--- src/rtl/bp_pkg.sv ---
// Shared definitions for the PAg two-level branch predictor.
package bp_pkg;

  localparam int CNT_W_DEF = 2;

  function automatic int weak_nt(input int cnt_w);
    return (1 << (cnt_w - 1)) - 1;
  endfunction

  function automatic int sat_step(
    input int   cnt,
    input logic up,
    input int   cnt_w
  );
    int mx;
    mx = (1 << cnt_w) - 1;
    if (up)
      return (cnt >= mx) ? mx : cnt + 1;
    return (cnt <= 0) ? 0 : cnt - 1;
  endfunction

endpackage

--- src/rtl/bp_local_hist_table.sv ---
// Per-PC local history table: two async read ports, one sync write port.
module bp_local_hist_table #(
  parameter int HIST_W    = 4,
  parameter int BHT_IDX_W = 4
) (
  input  logic                 clk,
  input  logic                 rst,
  input  logic                 we_i,
  input  logic [BHT_IDX_W-1:0] waddr_i,
  input  logic [HIST_W-1:0]    wdata_i,
  input  logic [BHT_IDX_W-1:0] raddr_a_i,
  output logic [HIST_W-1:0]    rdata_a_o,
  input  logic [BHT_IDX_W-1:0] raddr_b_i,
  output logic [HIST_W-1:0]    rdata_b_o
);

  localparam int DEPTH = 2 ** BHT_IDX_W;

  logic [HIST_W-1:0] hist_q [DEPTH];

  always_ff @(posedge clk or posedge rst) begin
    if (rst) begin
      for (int i = 0; i < DEPTH; i++)
        hist_q[i] <= '0;
    end else if (we_i) begin
      hist_q[waddr_i] <= wdata_i;
    end
  end

  assign rdata_a_o = hist_q[raddr_a_i];
  assign rdata_b_o = hist_q[raddr_b_i];

endmodule

--- src/rtl/two_level_bp_gen2.sv ---
// PAg two-level branch predictor: per-PC local history feeding a shared PHT.
// Statistics counters are built only when BP_STATS_EN is defined.
module two_level_bp_gen2
  import bp_pkg::*;
#(
  parameter int HIST_W    = 4,
  parameter int BHT_IDX_W = 4,
  parameter int CNT_W     = CNT_W_DEF
) (
  input  logic                 clk,
  input  logic                 rst,
  input  logic                 pred_valid,
  input  logic [BHT_IDX_W-1:0] pred_pc,
  input  logic                 upd_valid,
  input  logic [BHT_IDX_W-1:0] upd_pc,
  input  logic                 upd_taken,
  input  logic                 upd_pred,
  output logic                 pre_valid,
  output logic                 pre_taken,
  output logic [31:0]          stat_lookups,
  output logic [31:0]          stat_mispred
);

  localparam int PHT_D = 2 ** HIST_W;
  localparam logic [CNT_W-1:0] CNT_RST = CNT_W'(weak_nt(CNT_W));

  logic [HIST_W-1:0] pred_hist;
  logic [HIST_W-1:0] upd_hist;
  logic [HIST_W-1:0] hist_nxt;
  logic [CNT_W-1:0]  pht_q [PHT_D];
  logic [CNT_W-1:0]  cnt_d;
  logic              pre_valid_q;
  logic              pre_taken_q;

  bp_local_hist_table #(
    .HIST_W    (HIST_W),
    .BHT_IDX_W (BHT_IDX_W)
  ) u_bht (
    .clk       (clk),
    .rst       (rst),
    .we_i      (upd_valid),
    .waddr_i   (upd_pc),
    .wdata_i   (hist_nxt),
    .raddr_a_i (pred_pc),
    .rdata_a_o (pred_hist),
    .raddr_b_i (upd_pc),
    .rdata_b_o (upd_hist)
  );

  generate
    if (HIST_W == 1) begin : g_h1
      assign hist_nxt = upd_taken;
    end else begin : g_hn
      assign hist_nxt = {upd_hist[HIST_W-2:0], upd_taken};
    end
  endgenerate

  always_comb begin
    cnt_d = CNT_W'(sat_step(int'(pht_q[upd_hist]), upd_taken, CNT_W));
  end

  always_ff @(posedge clk or posedge rst) begin
    if (rst) begin
      for (int i = 0; i < PHT_D; i++)
        pht_q[i] <= CNT_RST;
    end else if (upd_valid) begin
      pht_q[upd_hist] <= cnt_d;
    end
  end

  // Reads see pre-edge table state, so a colliding update is invisible here.
  always_ff @(posedge clk or posedge rst) begin
    if (rst) begin
      pre_valid_q <= 1'b0;
      pre_taken_q <= 1'b0;
    end else begin
      pre_valid_q <= pred_valid;
      if (pred_valid)
        pre_taken_q <= pht_q[pred_hist][CNT_W-1];
    end
  end

  assign pre_valid = pre_valid_q;
  assign pre_taken = pre_taken_q;

`ifdef BP_STATS_EN
  logic [31:0] lookups_q;
  logic [31:0] mispred_q;

  always_ff @(posedge clk or posedge rst) begin
    if (rst) begin
      lookups_q <= '0;
      mispred_q <= '0;
    end else begin
      if (pred_valid && lookups_q != '1)
        lookups_q <= lookups_q + 32'd1;
      if (upd_valid && (upd_pred != upd_taken) && mispred_q != '1)
        mispred_q <= mispred_q + 32'd1;
    end
  end

  assign stat_lookups = lookups_q;
  assign stat_mispred = mispred_q;
`else
  logic unused_pred;
  assign unused_pred  = upd_pred;
  assign stat_lookups = '0;
  assign stat_mispred = '0;
`endif

endmodule
--- config.mk ---
export PLATFORM = ihp-sg13g2
export DESIGN_NAME = two_level_bp_gen2
export DESIGN_NICKNAME = d
export VERILOG_FILES = /design/src/rtl/bp_pkg.sv /design/src/rtl/bp_local_hist_table.sv /design/src/rtl/two_level_bp_gen2.sv
export SDC_FILE = /design/constraint.sdc
export NUM_CORES = 1
export LEC_CHECK = 0
export ABC_CLOCK_PERIOD_IN_PS = 2200
export BUFFER_PORTS_ARGS = -buffer_cell sg13g2_buf_1
export CORE_UTILIZATION = 53
export CTS_CLUSTER_DIAMETER = 60
export DETAILED_ROUTE_END_ITERATION = 6
export PLACE_DENSITY = 0.79
export SLEW_MARGIN = 30
export SYNTH_ARGS = -nofsm -noshare
export SYNTH_HDL_FRONTEND = slang
export SYNTH_HIERARCHICAL = 1
export SYNTH_SLANG_ARGS = --single-unit
--- constraint.sdc ---
create_clock -name clk -period 2.2 [get_ports clk]
set_clock_uncertainty 0.05 [all_clocks]
set_input_delay 0.44 -clock clk [delete_from_list [all_inputs] [get_ports clk]]
set_output_delay 0.44 -clock clk [all_outputs]
set_load 0.01 [all_outputs]
--- ihp-sg13g2_excerpts/config.mk ---
# From ihp-sg13g2/config.mk (excerpt)
# A value set with ?= is a default, which the design's own settings replace.
export DONT_USE_CELLS += \
sg13g2_lgcp_1 \
sg13g2_sighold \
sg13g2_slgcp_1 \
sg13g2_dfrbp_2
export IO_PLACER_V ?= Metal2
export IO_PLACER_H ?= Metal3
export MIN_ROUTING_LAYER    ?= Metal2
export MAX_ROUTING_LAYER    ?= Metal5
--- ihp-sg13g2_excerpts/tech.lef ---
# From ihp-sg13g2/lef/sg13g2_tech.lef (excerpt)
LAYER Metal1
  TYPE ROUTING ;
  DIRECTION HORIZONTAL ;
  PITCH 0.42 ;
  WIDTH 0.16 ;
END Metal1
LAYER Metal2
  TYPE ROUTING ;
  DIRECTION VERTICAL ;
  PITCH 0.48 ;
  WIDTH 0.20 ;
END Metal2
LAYER Metal3
  TYPE ROUTING ;
  DIRECTION HORIZONTAL ;
  PITCH 0.42 ;
  WIDTH 0.20 ;
END Metal3
LAYER Metal4
  TYPE ROUTING ;
  DIRECTION VERTICAL ;
  PITCH 0.48 ;
  WIDTH 0.20 ;
END Metal4
LAYER Metal5
  TYPE ROUTING ;
  DIRECTION HORIZONTAL ;
  PITCH 0.42 ;
  WIDTH 0.20 ;
END Metal5
# From ihp-sg13g2/lef/sg13g2_stdcell.lef (excerpt)
SITE CoreSite
  CLASS CORE ;
  SIZE 0.48 BY 3.78 ;
END CoreSite
--- ihp-sg13g2_excerpts/setRC.tcl ---
# From ihp-sg13g2/setRC.tcl (excerpt)
# Resistance in kohm and capacitance in pF, per um of wire. Final timing uses extracted values instead.
set_layer_rc -layer Metal2 -resistance 2.53519E-03 -capacitance 1.69121E-04
set_layer_rc -layer Metal3 -resistance 1.54329E-03 -capacitance 1.82832E-04
set_layer_rc -layer Metal4 -resistance 6.31424E-04 -capacitance 1.66454E-04
set_layer_rc -layer Metal5 -resistance 6.84051E-04 -capacitance 8.57431E-05
set_wire_rc -signal -resistance 2.07259E-03 -capacitance 1.73072E-04
set_wire_rc -clock -resistance 2.48603E-03 -capacitance 1.44812E-04
--- ihp-sg13g2_excerpts/cells.lib ---
/* Excerpt of the cell library that the flow read, with its values unchanged. Cells: for some kinds
   of gate, the type with the most total area after synthesis (run 1). Some cells of the worst setup
   path after synthesis (run 1) are included. Delay tables are given for some arcs of that path.
   Everything else is left out. */
/* ihp-sg13g2/lib/sg13g2_stdcell_typ_1p20V_25C.lib */
library (sg13g2_stdcell_typ_1p20V_25C) {
  delay_model : table_lookup;
  capacitive_load_unit (1,pf);
  leakage_power_unit : "1pW";
  time_unit : "1ns";
  voltage_unit : "1V";
  nom_temperature : 25;
  nom_voltage : 1.2;
  operating_conditions (sg13g2_stdcell_typ_1p20V_25C) {
    process : 1;
    temperature : 25;
    voltage : 1.2;
  }
  lu_table_template (TIMING_DELAY_7x7ds1) {
    variable_1 : input_net_transition;
    variable_2 : total_output_net_capacitance;
  }
  cell (sg13g2_buf_1) {
    area : 7.2576;
    cell_leakage_power : 110.317;
    pin (X) {
      direction : "output";
      function : "A";
    }
    pin (A) {
      direction : "input";
      capacitance : 0.00226339;
    }
  }
  cell (sg13g2_buf_16) {
    area : 45.36;
    pin (X) {
      direction : "output";
      function : "A";
      timing () {
        related_pin : "A";
        timing_sense : positive_unate;
        timing_type : combinational;
        cell_fall (TIMING_DELAY_7x7ds1) {
          index_1 ("0.0186, 0.0966, 0.174, 0.3294, 0.6408, 1.263, 2.5074");
          index_2 ("0.001, 0.3744, 0.624, 1.0368, 1.728, 2.88, 4.8");
          values ( \
            "0.0631229, 0.12956, 0.165312, 0.223308, 0.320019, 0.480939, 0.749005", \
            "0.100157, 0.167888, 0.203552, 0.261638, 0.358405, 0.519348, 0.78702", \
            "0.124746, 0.194519, 0.230303, 0.288416, 0.385101, 0.546034, 0.813954", \
            "0.160312, 0.234926, 0.270804, 0.328902, 0.425571, 0.586231, 0.854067", \
            "0.208986, 0.292811, 0.329244, 0.386726, 0.482565, 0.643289, 0.910704", \
            "0.26891, 0.367907, 0.406347, 0.464199, 0.560185, 0.719694, 0.985989", \
            "0.346639, 0.465055, 0.50836, 0.569306, 0.66554, 0.826143, 1.0922" \
          );
        }
      }
    }
    pin (A) {
      direction : "input";
      capacitance : 0.0170499;
    }
  }
  cell (sg13g2_dfrbpq_1) {
    area : 48.9888;
    cell_leakage_power : 510.516;
    pin (Q) {
      direction : "output";
      function : "IQ";
    }
    pin (CLK) {
      direction : "input";
      capacitance : 0.00276968;
    }
    pin (D) {
      direction : "input";
      capacitance : 0.00141962;
    }
    pin (RESET_B) {
      direction : "input";
      capacitance : 0.00508666;
    }
    ff (IQ,IQN) {
      clear : "RESET_B'";
      clocked_on : "CLK";
      next_state : "D";
    }
  }
  cell (sg13g2_mux2_1) {
    area : 18.144;
    cell_leakage_power : 246.339;
    pin (X) {
      direction : "output";
      function : "(!S*A0)+(S*A1)";
      timing () {
        related_pin : "A1";
        timing_sense : positive_unate;
        timing_type : combinational;
        cell_fall (TIMING_DELAY_7x7ds1) {
          index_1 ("0.0186, 0.0966, 0.174, 0.3294, 0.6408, 1.263, 2.5074");
          index_2 ("0.001, 0.0234, 0.039, 0.0648, 0.108, 0.18, 0.3");
          values ( \
            "0.0969935, 0.171768, 0.209285, 0.267736, 0.364094, 0.52397, 0.790293", \
            "0.128675, 0.204437, 0.242149, 0.300674, 0.397011, 0.557194, 0.823168", \
            "0.152699, 0.230586, 0.268573, 0.327502, 0.423945, 0.58401, 0.850178", \
            "0.188545, 0.271794, 0.310339, 0.370033, 0.467021, 0.627078, 0.893433", \
            "0.239042, 0.332715, 0.372456, 0.432614, 0.529993, 0.690466, 0.957403", \
            "0.306832, 0.41617, 0.459313, 0.521213, 0.618894, 0.779639, 1.04617", \
            "0.400154, 0.532625, 0.581955, 0.649399, 0.748703, 0.910653, 1.17651" \
          );
        }
      }
    }
    pin (A0) {
      direction : "input";
      capacitance : 0.00278055;
    }
    pin (A1) {
      direction : "input";
      capacitance : 0.00288461;
    }
    pin (S) {
      direction : "input";
      capacitance : 0.00505031;
    }
  }
  cell (sg13g2_nand3_1) {
    area : 9.072;
    cell_leakage_power : 87.1848;
    pin (Y) {
      direction : "output";
      function : "!(A*B*C)";
      timing () {
        related_pin : "C";
        timing_sense : negative_unate;
        timing_type : combinational;
        cell_fall (TIMING_DELAY_7x7ds1) {
          index_1 ("0.0186, 0.0966, 0.174, 0.3294, 0.6408, 1.263, 2.5074");
          index_2 ("0.001, 0.0234, 0.039, 0.0648, 0.108, 0.18, 0.3");
          values ( \
            "0.0571511, 0.192513, 0.285443, 0.439264, 0.696317, 1.12471, 1.839", \
            "0.0828929, 0.223763, 0.317191, 0.471129, 0.728545, 1.15743, 1.87152", \
            "0.099889, 0.250183, 0.344842, 0.499122, 0.756678, 1.18554, 1.8998", \
            "0.123249, 0.295429, 0.395541, 0.55316, 0.811579, 1.24064, 1.95658", \
            "0.153729, 0.37037, 0.482429, 0.65214, 0.919915, 1.35218, 2.06685", \
            "0.191117, 0.4857, 0.621321, 0.817591, 1.11162, 1.56554, 2.29138", \
            "0.248953, 0.650458, 0.832689, 1.07665, 1.42319, 1.93123, 2.70611" \
          );
        }
      }
    }
    pin (A) {
      direction : "input";
      capacitance : 0.00287977;
    }
    pin (B) {
      direction : "input";
      capacitance : 0.00300949;
    }
    pin (C) {
      direction : "input";
      capacitance : 0.00297917;
    }
  }
  cell (sg13g2_nor2_1) {
    area : 7.2576;
    cell_leakage_power : 82.9235;
    pin (Y) {
      direction : "output";
      function : "!(A+B)";
    }
    pin (A) {
      direction : "input";
      capacitance : 0.00304068;
    }
    pin (B) {
      direction : "input";
      capacitance : 0.00291906;
    }
  }
}
# Use of the excerpt's cells after synthesis (run 1)
# synth_cell_usage
lib_cell	count	area_um2
dfrbpq_1	98	4800.9
mux2_1	98	1778.1
buf_1	70	508.0
nand3_1	20	181.4
nor2_1	25	181.4
buf_16	1	45.4
types not in the excerpt (18)	117	2530.8
total	429	10026.1

# Slew, load and delay along the worst setup path after synthesis (run 1)
# Ideal clock, no wire load.
# synth_launch
path_kind	input to register
port_arrival_ns	0.4400
# synth_path_arcs
lib_cell	pins	edge_in_out	input_slew_ns	load_pF	arc_delay_ns
buf_4	A to X	rise to rise	0.0000	0.0677	0.1152
buf_8	A to X	rise to rise	0.0821	0.0698	0.1139
mux4_1	S1 to X	rise to fall	0.0498	0.0030	0.1285
a22oi_1	A2 to Y	fall to rise	0.0387	0.0031	0.0815
nand3_1	C to Y	rise to fall	0.0690	0.0301	0.2528
buf_16	A to X	fall to fall	0.2642	0.0484	0.1546
mux4_1	S0 to X	fall to rise	0.0354	0.0028	0.1904
mux2_1	A0 to X	rise to rise	0.0347	0.0096	0.1117
nand2_1	B to Y	rise to fall	0.0567	0.0085	0.0804
and2_1	A to X	fall to fall	0.0630	0.0084	0.0943
buf_8	A to X	fall to fall	0.0374	0.0227	0.0797
mux2_1	A1 to X	fall to fall	0.0247	0.0014	0.1009
# synth_path_end
arrival_time_ns	1.9439
required_ns	2.0283
slack_ns	0.0845

==> summary.md, run 1 <==
| Metric | Value |
|---|---|
| Outcome | `finished with violations` |
| Violated checks | `fanout limit` |
| GRT Metal3 Usage | `13.1%` |
| # IOs | `80` |
| Combinational share of power | `21.0%` |
| Post-CTS Resized | `0` |
| 1st-iter DRT viols | `200` |
| Proportion of synthesized area in mux cells | `35.3%` |
| CTS clk-pin slew, worst paths | `40 ps` |
| Clk network pwr share | `19.5%` |
| Seq/Total Area, Yosys | `47.9%` |
| Vias in the first global route | `3772` |
| Top FF cell, synth | `dfrbpq_1` |
| Vias per Instance | `6.60` |
| Pwr per Cell Area | `473 nW/um^2` |
| Final-report hold violation count | `0` |
| WL final | `17500 um` |
| Switching Share | `20.9%` |
| Largest family of logic cells by synthesized area | `multiplexers` |
| Ratio of cells with drive above 1 in the final layout | `10.5%` |
| Worst EP arrival | `2140 ps` |
| Synth area leaders | `dfrbpq_1 (48%), mux2_1 (18%), mux4_1 (17%), buf_1 (5.1%), nand3_1 (1.8%)` |
| H-tree depth | `4` |
| RSZ-0062 raised after global routing | `false` |
| Grt ovf | `0` |
| I/O Buffers | `14` |
| Final HPWL DP | `13700 um` |
| Switching Power | `1090 uW` |
| Max Freq | `508 MHz` |
| Placed Cells incl. Taps | `493` |
| Largest net degree at the start of global routing | `17` |
| Setup crit start | `upd_pc[0]` |
| WL Metal3 | `7810 um` |
| CTS root buffer | `buf_4` |
| Fin cells | `524` |
| GRT Overall Usage | `8.21%` |
| Seq pwr share | `59.5%` |
| Most instantiated cells after synthesis | `dfrbpq_1 (98), mux2_1 (98), buf_1 (70)` |
| Worst EP required | `2380 ps` |
| Hold buffers post-CTS | `0` |
| Synth cell types | `24` |
| Fillers | `909` |
| Mapped Cells | `429` |
| Die Span Y | `173 um` |
| Initial core utilization | `53.7%` |
| Setup crit end kind | `flip-flop` |
| Latest clock arrival within the worst-skew pair | `350 ps` |
| Area share of the leading cell type in the synthesized netlist | `47.9%` |
| Leakage | `0.550 uW` |
| Synth area leader | `dfrbpq_1` |
| Antenna viol nets, final | `0` |
| GRT busiest layer | `Metal2` |
| Pins over their fanout limit | `1` |
| TritonCTS buffer count | `17` |
| Initial antenna violation count | `0` |
| WL Metal2 | `9240 um` |
| Width of the die | `173 um` |
| Routability Congestion | `0.532` |
| FF+latch count, synth | `98` |
| Post-synthesis compound-gate area fraction | `1.34%` |
| Post-synthesis xor/xnor area fraction | `0%` |
| Dpl cell area | `10500 sq um` |
| Clock sinks | `98` |
| First-pass GRT wire length | `27100 um` |
| Finished Cell Area | `11000 sq um` |
| Metal4 routed WL | `412 um` |
| Place WS | `-83.6 ps` |
| Synthesized cell area | `10000 sq um` |
| Ant diodes | `0` |
| Finished Core Util | `58.9%` |
| Max-Cap Viols | `0` |
| Worst Path Max Fanout | `8` |
| Tmin final | `1970 ps` |
| Post-route DRC violation count | `0` |
| Multi-input gate area | `4460 sq um` |
| Die area | `29800 sq um` |
| WS Path Type | `input pin to flip-flop` |
| Worst slew margin | `86.7%` |
| Endpoints failing setup | `0` |
| Setup bufs post-CTS | `0` |
| Placement Rows | `36` |
| HP Class | `input pin to flip-flop` |
| Max-slew violations | `0` |
| Worst-margin pin slew | `334 ps` |
| Core footprint | `18700 sq um` |
| RR Startpoint | `u_bht/hist_q[41]$_DFFE_PP0P_` |
| Simple logic cell fraction of the synthesized area | `7.89%` |
| NumNets Final | `526` |
| Tap Count | `0` |
| Synth Warn # | `4` |
| Drt pass-1 iters | `4` |
| Max VDD drop | `4.50 mV` |
| Final WS setup | `231 ps` |
| Metal2 Track Usage GR | `20.5%` |
| Max Buffers Root-to-Sink | `2` |
| CTS tree | `done` |
| Worst min-delay path startpoint | `pred_valid` |
| Cell Int Power | `4120 uW` |
| CP startpoint kind | `input pin` |
| Syn avg cell area | `23.4 sq um` |
| Vias post-DR | `3461` |
| WL per Instance | `33.3 um` |
| Sequential Area | `4800 sq um` |
| Period utilization | `89.5%` |
| GR Layer Usage Metal4 | `0.0307%` |
| Area Growth Syn to Fin | `9.74%` |
==> power by group through the flow <==
stage / Combinational (uW) / Clock [uW] / Sequential, uW
2_1_floorplan: 889 / 0 / 3060
3_3_place_gp: 1050 / 0 / 3110
3_5_place_dp: 1080 / 0 / 3130
4_1_cts: 1090 / 1030 / 3100
5_1_grt: 1180 / 1100 / 3130
6_report: 1090 / 1020 / 3100
==> per-layer routing <==
| layer | share of wire (%) | up-vias |
|---|---|---|
| Metal3 | 45 | 56 |
| Metal5 | 0 | - |
| Metal4 | 2.4 | 0 |
| Metal1 | - | 1766 |
| Metal2 | 53 | 1639 |
==> sequential cells by signal (all words and copies together), names as in the netlist <==
| name | count |
|---|---|
| u_bht/hist_q | 64 |
| pht_q | 32 |
| pre_taken | 1 |
| pre_valid | 1 |
==> through the flow <==
stage | hold WS [ps] | power (uW) | setup TNS [ps]
6_report | 162 | 5210 | 0
5_1_grt | 132 | 5410 | 0
4_1_cts | 152 | 5220 | 0
3_5_place_dp | 252 | 4200 | -2020
3_3_place_gp | 257 | 4150 | -590
2_1_floorplan | 249 | 3950 | 0
==> cell usage in the layout (no fill, tap or decap) <==
master    synthesis  routed
a21oi_2           2       2
a22oi_1           8       8
and2_1            2       2
buf_1            70      59
buf_2             3      12
buf_4             5       6
buf_8             4      24
dfrbpq_1         98      98
inv_1             2      16
mux2_1           98      98
mux2_2            4       4
mux4_1           44      44
nand2_1          13      13
nand2b_1          7       7
nand3_1          20      20
nand3b_1          4       4
nor2_1           25      25
nor2b_1           5       5
nor3_1            4       4
nor3_2            6       6
nor4_2            1       1
o21ai_1           2       2
tielo             1      64
==> path summary, 6_finish.rpt <==
kind                                           endpoint  slack (ps)  depth (start not counted)
setup / recovery                  pht_q[12]$_DFFE_PP1P_         230                         11
hold / removal                      pre_valid$_DFF_PP0_         160                          1
setup reg to reg                  pht_q[12]$_DFFE_PP1P_         390                          9
hold reg to reg                   pre_taken$_DFFE_PP0P_         260                          2
max in group asynchronous  u_bht/hist_q[42]$_DFFE_PP0P_        1180                          4
min in group asynchronous  u_bht/hist_q[15]$_DFFE_PP0P_         360                          2
==> critical path, stage by stage <==
cell	delay, ps
buf_1	90
buf_8	120
buf_1	140
mux4_1	260
nand2_1	40
nand3_1	260
buf_8	170
mux2_1	160
o21ai_1	100
and2_1	200
mux2_1	140
==> logic make-up after synthesis <==
logic type      after synthesis
mux                         146
flops                        98
simple gates                 87
buf+inv                      85
compound gates               12
other cells                   1
==> final cells by class <==
type | count | share of cell area, %
tie cells | 64 | 4.22
clock inverters | 14 | 0.693
repair buffers | 84 | 7.26
clock buffers | 17 | 3.56
flip-flops and latches | 98 | 43.6
inverters | 2 | 0.0989
multi-input cells | 245 | 40.5
(Power assumes the default switching activity.)
==> inputs of run 2 (changes only) <==
--- a/config.mk
+++ b/config.mk
@@ -5,9 +5,11 @@
 export SDC_FILE = /design/constraint.sdc
 export NUM_CORES = 1
 export LEC_CHECK = 0
+export ABC_AREA = 1
 export ABC_CLOCK_PERIOD_IN_PS = 2200
 export BUFFER_PORTS_ARGS = -buffer_cell sg13g2_buf_1
-export CORE_UTILIZATION = 53
+export CAP_MARGIN = 25
+export CORE_UTILIZATION = 54
 export CTS_CLUSTER_DIAMETER = 60
 export DETAILED_ROUTE_END_ITERATION = 6
 export PLACE_DENSITY = 0.79
==> summary.md, run 2 <==
| Metric | Value |
|---|---|
| Final-report hold violation count | `0` |
| CTS clk-pin slew, worst paths | `30 ps` |
| Clock sinks | `98` |
| Die area | `32800 sq um` |
| Max-Cap Viols | `0` |
| Max FFs per register | `64` |
| Seq pwr share | `54.0%` |
| H-tree depth | `4` |
| Synth area leaders | `dfrbpq_1 (42%), nand2_1 (19%), nand3_1 (11%), o21ai_1 (5.9%), buf_1 (4.3%)` |
| Post-route DRC violation count | `0` |
| Combinational share of power | `19.3%` |
| Most instantiated cells after synthesis | `nand2_1 (296), nand3_1 (136), dfrbpq_1 (98)` |
| Synth Warn # | `4` |
| Commonest cells after routing, fill and taps aside | `nand2_1 (296), nand3_1 (136), dfrbpq_1 (98), inv_1 (94), buf_1 (80)` |
| Core footprint | `20900 sq um` |
| Cell Int Power | `4720 uW` |
| Endpoints failing setup | `0` |
| Max Buffers Root-to-Sink | `2` |
| WL per Instance | `22.2 um` |
| Vias per Instance | `5.73` |
| WL Metal3 | `10900 um` |
| Setup tns final | `0 ps` |
| Largest Register | `u_bht/hist_q` |
| Finished Cell Area | `12800 sq um` |
| Routability Congestion | `0.551` |
| Mapped Cells | `916` |
| Period utilization | `91.7%` |
| Fillers | `1150` |
| Die Span Y | `181 um` |
| Initial core utilization | `55.2%` |
| Worst Path Max Fanout | `8` |
| Ratio of cells with drive above 1 in the final layout | `8.97%` |
| WHS | `205 ps` |
| TritonCTS buffer count | `17` |
| Most numerous cell in the Yosys netlist | `nand2_1` |
| Sequential Area | `4800 sq um` |
| 1st-iter DRT viols | `404` |
| Grt ovf | `0` |
| Worst EP required | `2330 ps` |
| Final HPWL DP | `17900 um` |
| Initial antenna violation count | `0` |
| Synth area leader | `dfrbpq_1` |
| I/O Buffers | `14` |
| Largest regs | `u_bht/hist_q x64, pht_q x32` |
| Max Freq | `496 MHz` |
| Latest clock arrival within the worst-skew pair | `300 ps` |
| Most common cell after layout, fill and taps aside | `nand2_1` |
| WS Path Type | `input pin to flip-flop` |
| First-pass GRT wire length | `36700 um` |
| Setup bufs post-CTS | `0` |
| Final WS setup | `183 ps` |
| Worst EP arrival | `2150 ps` |
| WL final | `22800 um` |
| Pins over their fanout limit | `1` |
| Max-slew violations | `0` |
| Synth cell types | `22` |
| # IOs | `80` |
| RSZ-0062 raised after global routing | `false` |
| Drt pass-1 iters | `4` |
| R2R setup slack | `450 ps` |
| FF+latch count, synth | `98` |
| Vias post-DR | `5884` |
| HP Class | `input pin to flip-flop` |
| Leakage | `0.565 uW` |
| Vias in the first global route | `5822` |
| WL Metal2 | `10700 um` |
| Placed Cells incl. Taps | `995` |
| Largest net degree at the start of global routing | `17` |
| CTS root buffer | `buf_8` |
| Switching Share | `24.0%` |
| CTS tree | `done` |
| Setup crit end kind | `flip-flop` |
| Worst-margin pin slew | `344 ps` |
| NumNets Final | `1028` |
| Area share of the leading cell type in the synthesized netlist | `41.6%` |
| Multi-input gate area | `5170 sq um` |
| Synthesized cell area | `11500 sq um` |
| Metal4 routed WL | `1220 um` |
| Tmin final | `2020 ps` |
| Hold buffers post-CTS | `0` |
| Worst slew margin | `86.3%` |
| Area Growth Syn to Fin | `11.4%` |
| Ant diodes | `0` |
| Clk network pwr share | `26.7%` |
| Max VDD drop | `14.7 mV` |
| Fin cells | `1026` |
| Pwr per Cell Area | `484 nW/um^2` |
| Antenna viol nets, final | `0` |
| Top FF cell, synth | `dfrbpq_1` |
| Violated checks | `fanout limit` |
| Seq/Total Area, Yosys | `41.6%` |
| Width of the die | `181 um` |
| Outcome | `finished with violations` |
| Tap Count | `0` |
| Switching Power | `1490 uW` |
| Dpl cell area | `12000 sq um` |
| Syn avg cell area | `12.6 sq um` |
| Place WS | `-109 ps` |
| CP startpoint kind | `input pin` |
| Placement Rows | `38` |
| GRT Overall Usage | `9.58%` |
| Post-CTS Resized | `0` |
==> run 2: cell count changes after synthesis, moves of 15 or more <==
cell,change
nand2_2,+17
a21oi_1,+19
o21ai_1,+73
inv_1,+78
nand2_1,+283
nor2_1,+15
mux2_1,-98
mux4_1,-44
nand3_1,+116
==> run 2: power by group through the flow <==
stage               Combinational (uW)  Sequential, uW  Clock [uW]
global placement                  1140            3380           0
floorplan                          902            3290           0
finish                            1200            3360        1660
CTS                               1180            3360        1680
global route                      1350            3410        1750
detailed placement                1170            3380           0
==> run 2: critical path, cell delays in order <==
cell and delay [ps]:
buf_1 180, buf_2 180, nand2_1 70, nand3_1 60
nand3_1 90, nand3_1 60, nand2_1 80, buf_8 100
buf_1 120, nand3_1 60, nand2_1 50, nor2_1 60
nor2b_1 50, nor2_2 70, nand2_1 70, nand2_2 60
buf_1 180, nand3_1 130, nand2_1 50
==> run 2: area by class of cell <==
cell class	instances	share of cell area [%]
Clock inverter	14	0.594
Inverter	87	3.90
Multi-Input combinational cell	628	40.2
Tie cell	64	3.62
Sequential cell	98	37.4
Clock buffer	17	5.84
Timing Repair Buffer	118	8.41
==> run 2: path summary, 6_finish.rpt <==
| kind | from | to | depth (start not counted) |
|---|---|---|---|
| hold reg to reg | u_bht/hist_q[52]$_DFFE_PP0P_ | u_bht/hist_q[52]$_DFFE_PP0P_ | 2 |
| min in group asynchronous | rst | u_bht/hist_q[57]$_DFFE_PP0P_ | 2 |
| hold / removal | pred_valid | pre_valid$_DFF_PP0_ | 1 |
| max in group asynchronous | rst | pht_q[19]$_DFFE_PP0P_ | 4 |
| setup reg to reg | u_bht/hist_q[32]$_DFFE_PP0P_ | pht_q[10]$_DFFE_PP1P_ | 18 |
| setup / recovery | upd_pc[2] | pht_q[10]$_DFFE_PP1P_ | 19 |
==> run 2: layer usage <==
layer,vias up,share of wire [%],GRT usage [%]
Metal5,-,0.20,0
Metal4,7,5.4,0.736
Metal3,181,48,15.9
Metal2,2628,47,22.4
Metal1,3068,-,-
==> run 2: kinds of logic (layout without fill, tap and decap cells) <==
group | Yosys count | in the layout | synth area share (%)
and+or+nand+nor | 531 | 531 | 37.1
buffers and inverters | 189 | 236 | 13.5
DFF | 98 | 98 | 41.6
AOI/OAI and AO/OA | 97 | 97 | 7.68
other | 1 | 64 | 0.0630
==> run 2: per-stage QoR <==
stage                     util (%)  total power (uW)
final                         61.5              6210
after detailed placement      57.5              4550
after global placement        57.5              4520
after CTS                     61.5              6230
after floorplan                  -              4190
after global routing          61.5              6510
==> inputs of run 3 (changes only) <==
--- a/config.mk
+++ b/config.mk
@@ -12,9 +12,9 @@
 export CORE_UTILIZATION = 54
 export CTS_CLUSTER_DIAMETER = 60
 export DETAILED_ROUTE_END_ITERATION = 6
+export GPL_TIMING_DRIVEN = 0
 export PLACE_DENSITY = 0.79
 export SLEW_MARGIN = 30
 export SYNTH_ARGS = -nofsm -noshare
 export SYNTH_HDL_FRONTEND = slang
-export SYNTH_HIERARCHICAL = 1
 export SYNTH_SLANG_ARGS = --single-unit
==> summary.md, run 3 <==
| Metric | Value |
|---|---|
| Metal4 routed WL | `1690 um` |
| Largest Register | `u_bht.hist_q` |
| Routability Congestion | `0.523` |
| WL final | `26300 um` |
| RSZ-0062 raised after global routing | `true` |
| Synthesized cell area | `11200 sq um` |
| Largest net degree at the start of global routing | `17` |
| 1st-iter DRT viols | `464` |
| Setup crit end kind | `flip-flop` |
| Area Growth Syn to Fin | `18.9%` |
| Slowest CP cell | `nand3_1` |
| TritonCTS buffer count | `17` |
| Period utilization | `97.0%` |
| Most instantiated cells after synthesis | `nand2_1 (171), nor2_1 (112), dfrbpq_1 (98)` |
| CP startpoint kind | `input pin` |
| Most common cell after layout, fill and taps aside | `nand2_1` |
| Synth cell types | `25` |
| Final-report hold violation count | `0` |
| Syn avg cell area | `12.9 sq um` |
| Die Span Y | `179 um` |
| RR Startpoint | `u_bht.hist_q[52]$_DFFE_PP0P_` |
| Core footprint | `20100 sq um` |
| CTS tree | `done` |
| Synth Warn # | `1` |
| Fin cells | `1036` |
| Worst r2r dst | `pht_q[6]$_DFFE_PP1P_` |
| Max Freq | `469 MHz` |
| Worst Path Max Fanout | `8` |
| Violated checks | `fanout limit` |
| Combinational share of power | `23.2%` |
| Antenna viol nets, final | `0` |
| Tap Count | `0` |
| Total design power | `6680 uW` |
| Max-Cap Viols | `0` |
| Most used cell, CP | `buf_8` |
| Mapped Cells | `869` |
| Largest regs | `u_bht.hist_q x64, pht_q x32` |
| Finished Cell Area | `13300 sq um` |
| Leakage | `0.509 uW` |
| GRT Overall Usage | `11.1%` |
| Ratio of cells with drive above 1 in the final layout | `12.5%` |
| Vias in the first global route | `5793` |
| Worst min-delay path startpoint | `pred_valid` |
| Die area | `32000 sq um` |
| Worst Hold Depth | `1` |
| Ant diodes | `0` |
| Commonest cells after routing, fill and taps aside | `nand2_1 (163), buf_1 (129), nor2_1 (98), dfrbpq_1 (98)` |
| Outcome | `finished with violations` |
| Pins over their fanout limit | `1` |
| WL per Instance | `25.4 um` |
| Vias per Instance | `5.85` |
| Drt pass-1 iters | `4` |
| Max-slew violations | `0` |
| H-tree depth | `4` |
| Worst slew margin | `82.9%` |
| Initial antenna violation count | `0` |
| Max VDD drop | `8.34 mV` |
| Worst-margin pin slew | `429 ps` |
| Clock sinks | `98` |
| Tmin final | `2130 ps` |
| Top routing layer in use | `Metal5` |
| Placement Rows | `37` |
| Seq pwr share | `51.6%` |
| Top FF cell, synth | `dfrbpq_1` |
| Post-route DRC violation count | `0` |
| Clk network pwr share | `25.2%` |
| Final HPWL DP | `19600 um` |
| Hold buffers post-CTS | `0` |
| Cell Int Power | `4940 uW` |
| Switching Power | `1740 uW` |
| Worst EP arrival | `2270 ps` |
| Initial core utilization | `55.7%` |
| Endpoints failing setup | `0` |
| Area share of the leading cell type in the synthesized netlist | `42.9%` |
| WL Metal2 | `12300 um` |
| Dpl cell area | `12000 sq um` |
| Latest clock arrival within the worst-skew pair | `300 ps` |
| I/O Buffers | `9` |
| Grt ovf | `0` |
| R2R cell count | `22` |
| Max FFs per register | `64` |
| Pwr per Cell Area | `502 nW/um^2` |
| Vias post-DR | `6058` |
| Synth area leaders | `dfrbpq_1 (43%), nand2_1 (11%), a21oi_1 (7.4%), nor2_1 (7.3%), nand3_1 (7.0%)` |
| R2R setup slack | `230 ps` |
| Max Buffers Root-to-Sink | `2` |
| Most numerous cell in the Yosys netlist | `nand2_1` |
| CTS root buffer | `buf_8` |
| Synth area leader | `dfrbpq_1` |
| Switching Share | `26.1%` |
| Worst EP required | `2330 ps` |
| Seq/Total Area, Yosys | `42.9%` |
| First-pass GRT wire length | `39700 um` |
| Width of the die | `179 um` |
| # IOs | `80` |
| WS Path Type | `input pin to flip-flop` |
| FF+latch count, synth | `98` |
| NumNets Final | `1038` |
| WL Metal3 | `12300 um` |
| CTS clk-pin slew, worst paths | `30 ps` |
| Hold EP | `pre_valid$_DFF_PP0_` |
| Max incr delay on CP | `150 ps` |
| HP Class | `input pin to flip-flop` |
| Placed Cells incl. Taps | `988` |
-- run 3: how the worst max path moves through the flow --
stage          cells past startpoint                     to  startpoint  slack, ps
3_5_place_dp                      26   pht_q[6]$_DFFE_PP1P_   upd_pc[0]       -850
5_1_grt                           25   pht_q[6]$_DFFE_PP1P_   upd_pc[0]        -10
4_1_cts                           18  pre_taken$_DFFE_PP0P_  pred_pc[0]          3
3_3_place_gp                      18  pht_q[11]$_DFFE_PP0P_   upd_pc[0]       -220
2_1_floorplan                     22  pht_q[10]$_DFFE_PP1P_   upd_pc[0]        190
6_report                          25   pht_q[6]$_DFFE_PP1P_   upd_pc[1]         70
-- run 3: cell families (layout without fill, tap and decap cells) --
group	Yosys count	in the layout	share of synthesized area [%]
AOI/OAI and AO/OA	158	158	13.2
other	1	64	0.0649
muxes	1	1	0.162
DFF	98	98	42.9
and+or+nand+nor	429	429	30.9
buffers and inverters	182	286	12.7
-- run 3: repair_timing --
action,CTS,global route
endpoints found under the setup margin,32,33
setup buffers,13,4
resized for setup,28,43
pin swaps,6,10
hold endpoints to repair,0,0
-- run 3: power groups by stage --
stage	combinational (uW)	clock, uW	sequential [uW]
final	1550	1680	3450
after global placement	1260	0	3460
after global routing	1710	1760	3490
after CTS	1430	1700	3440
after detailed placement	1350	0	3460
after floorplan	1030	0	3360
-- run 3: layout make-up --
cell class                 instances  area [sq um]
multi-input combinational        588          5030
clock inverter                    14          76.2
buffer                            96           925
inverter                          86           503
fill                            1025          6770
sequential                        98          4800
clock buffer                      17           749
timing repair buffer              73           749
tie                               64           464
-- run 3: stage by stage --
step,utilization (%),worst slack (ps),hold slack (ps),setup TNS (ps)
floorplan,-,189,221,0
global placement,58.3,-222,232,-5460
finish,66.3,65.5,194,0
global route,66.3,-12.3,165,-13.6
detailed placement,60.0,-846,234,-24600
CTS,65.1,2.87,180,0
-- run 3: critical path, delay by kind of cell --
kind | cells | cell delay [ps]
and+or+nand+nor | 16 | 1070
buffers and inverters | 9 | 770
-- run 3: routing by layer --
metal / up-vias / GRT usage [%]
Metal5: - / 0.112
Metal4: 4 / 0.689
Metal3: 280 / 18.6
Metal2: 2695 / 25.7
Metal1: 3079 / -
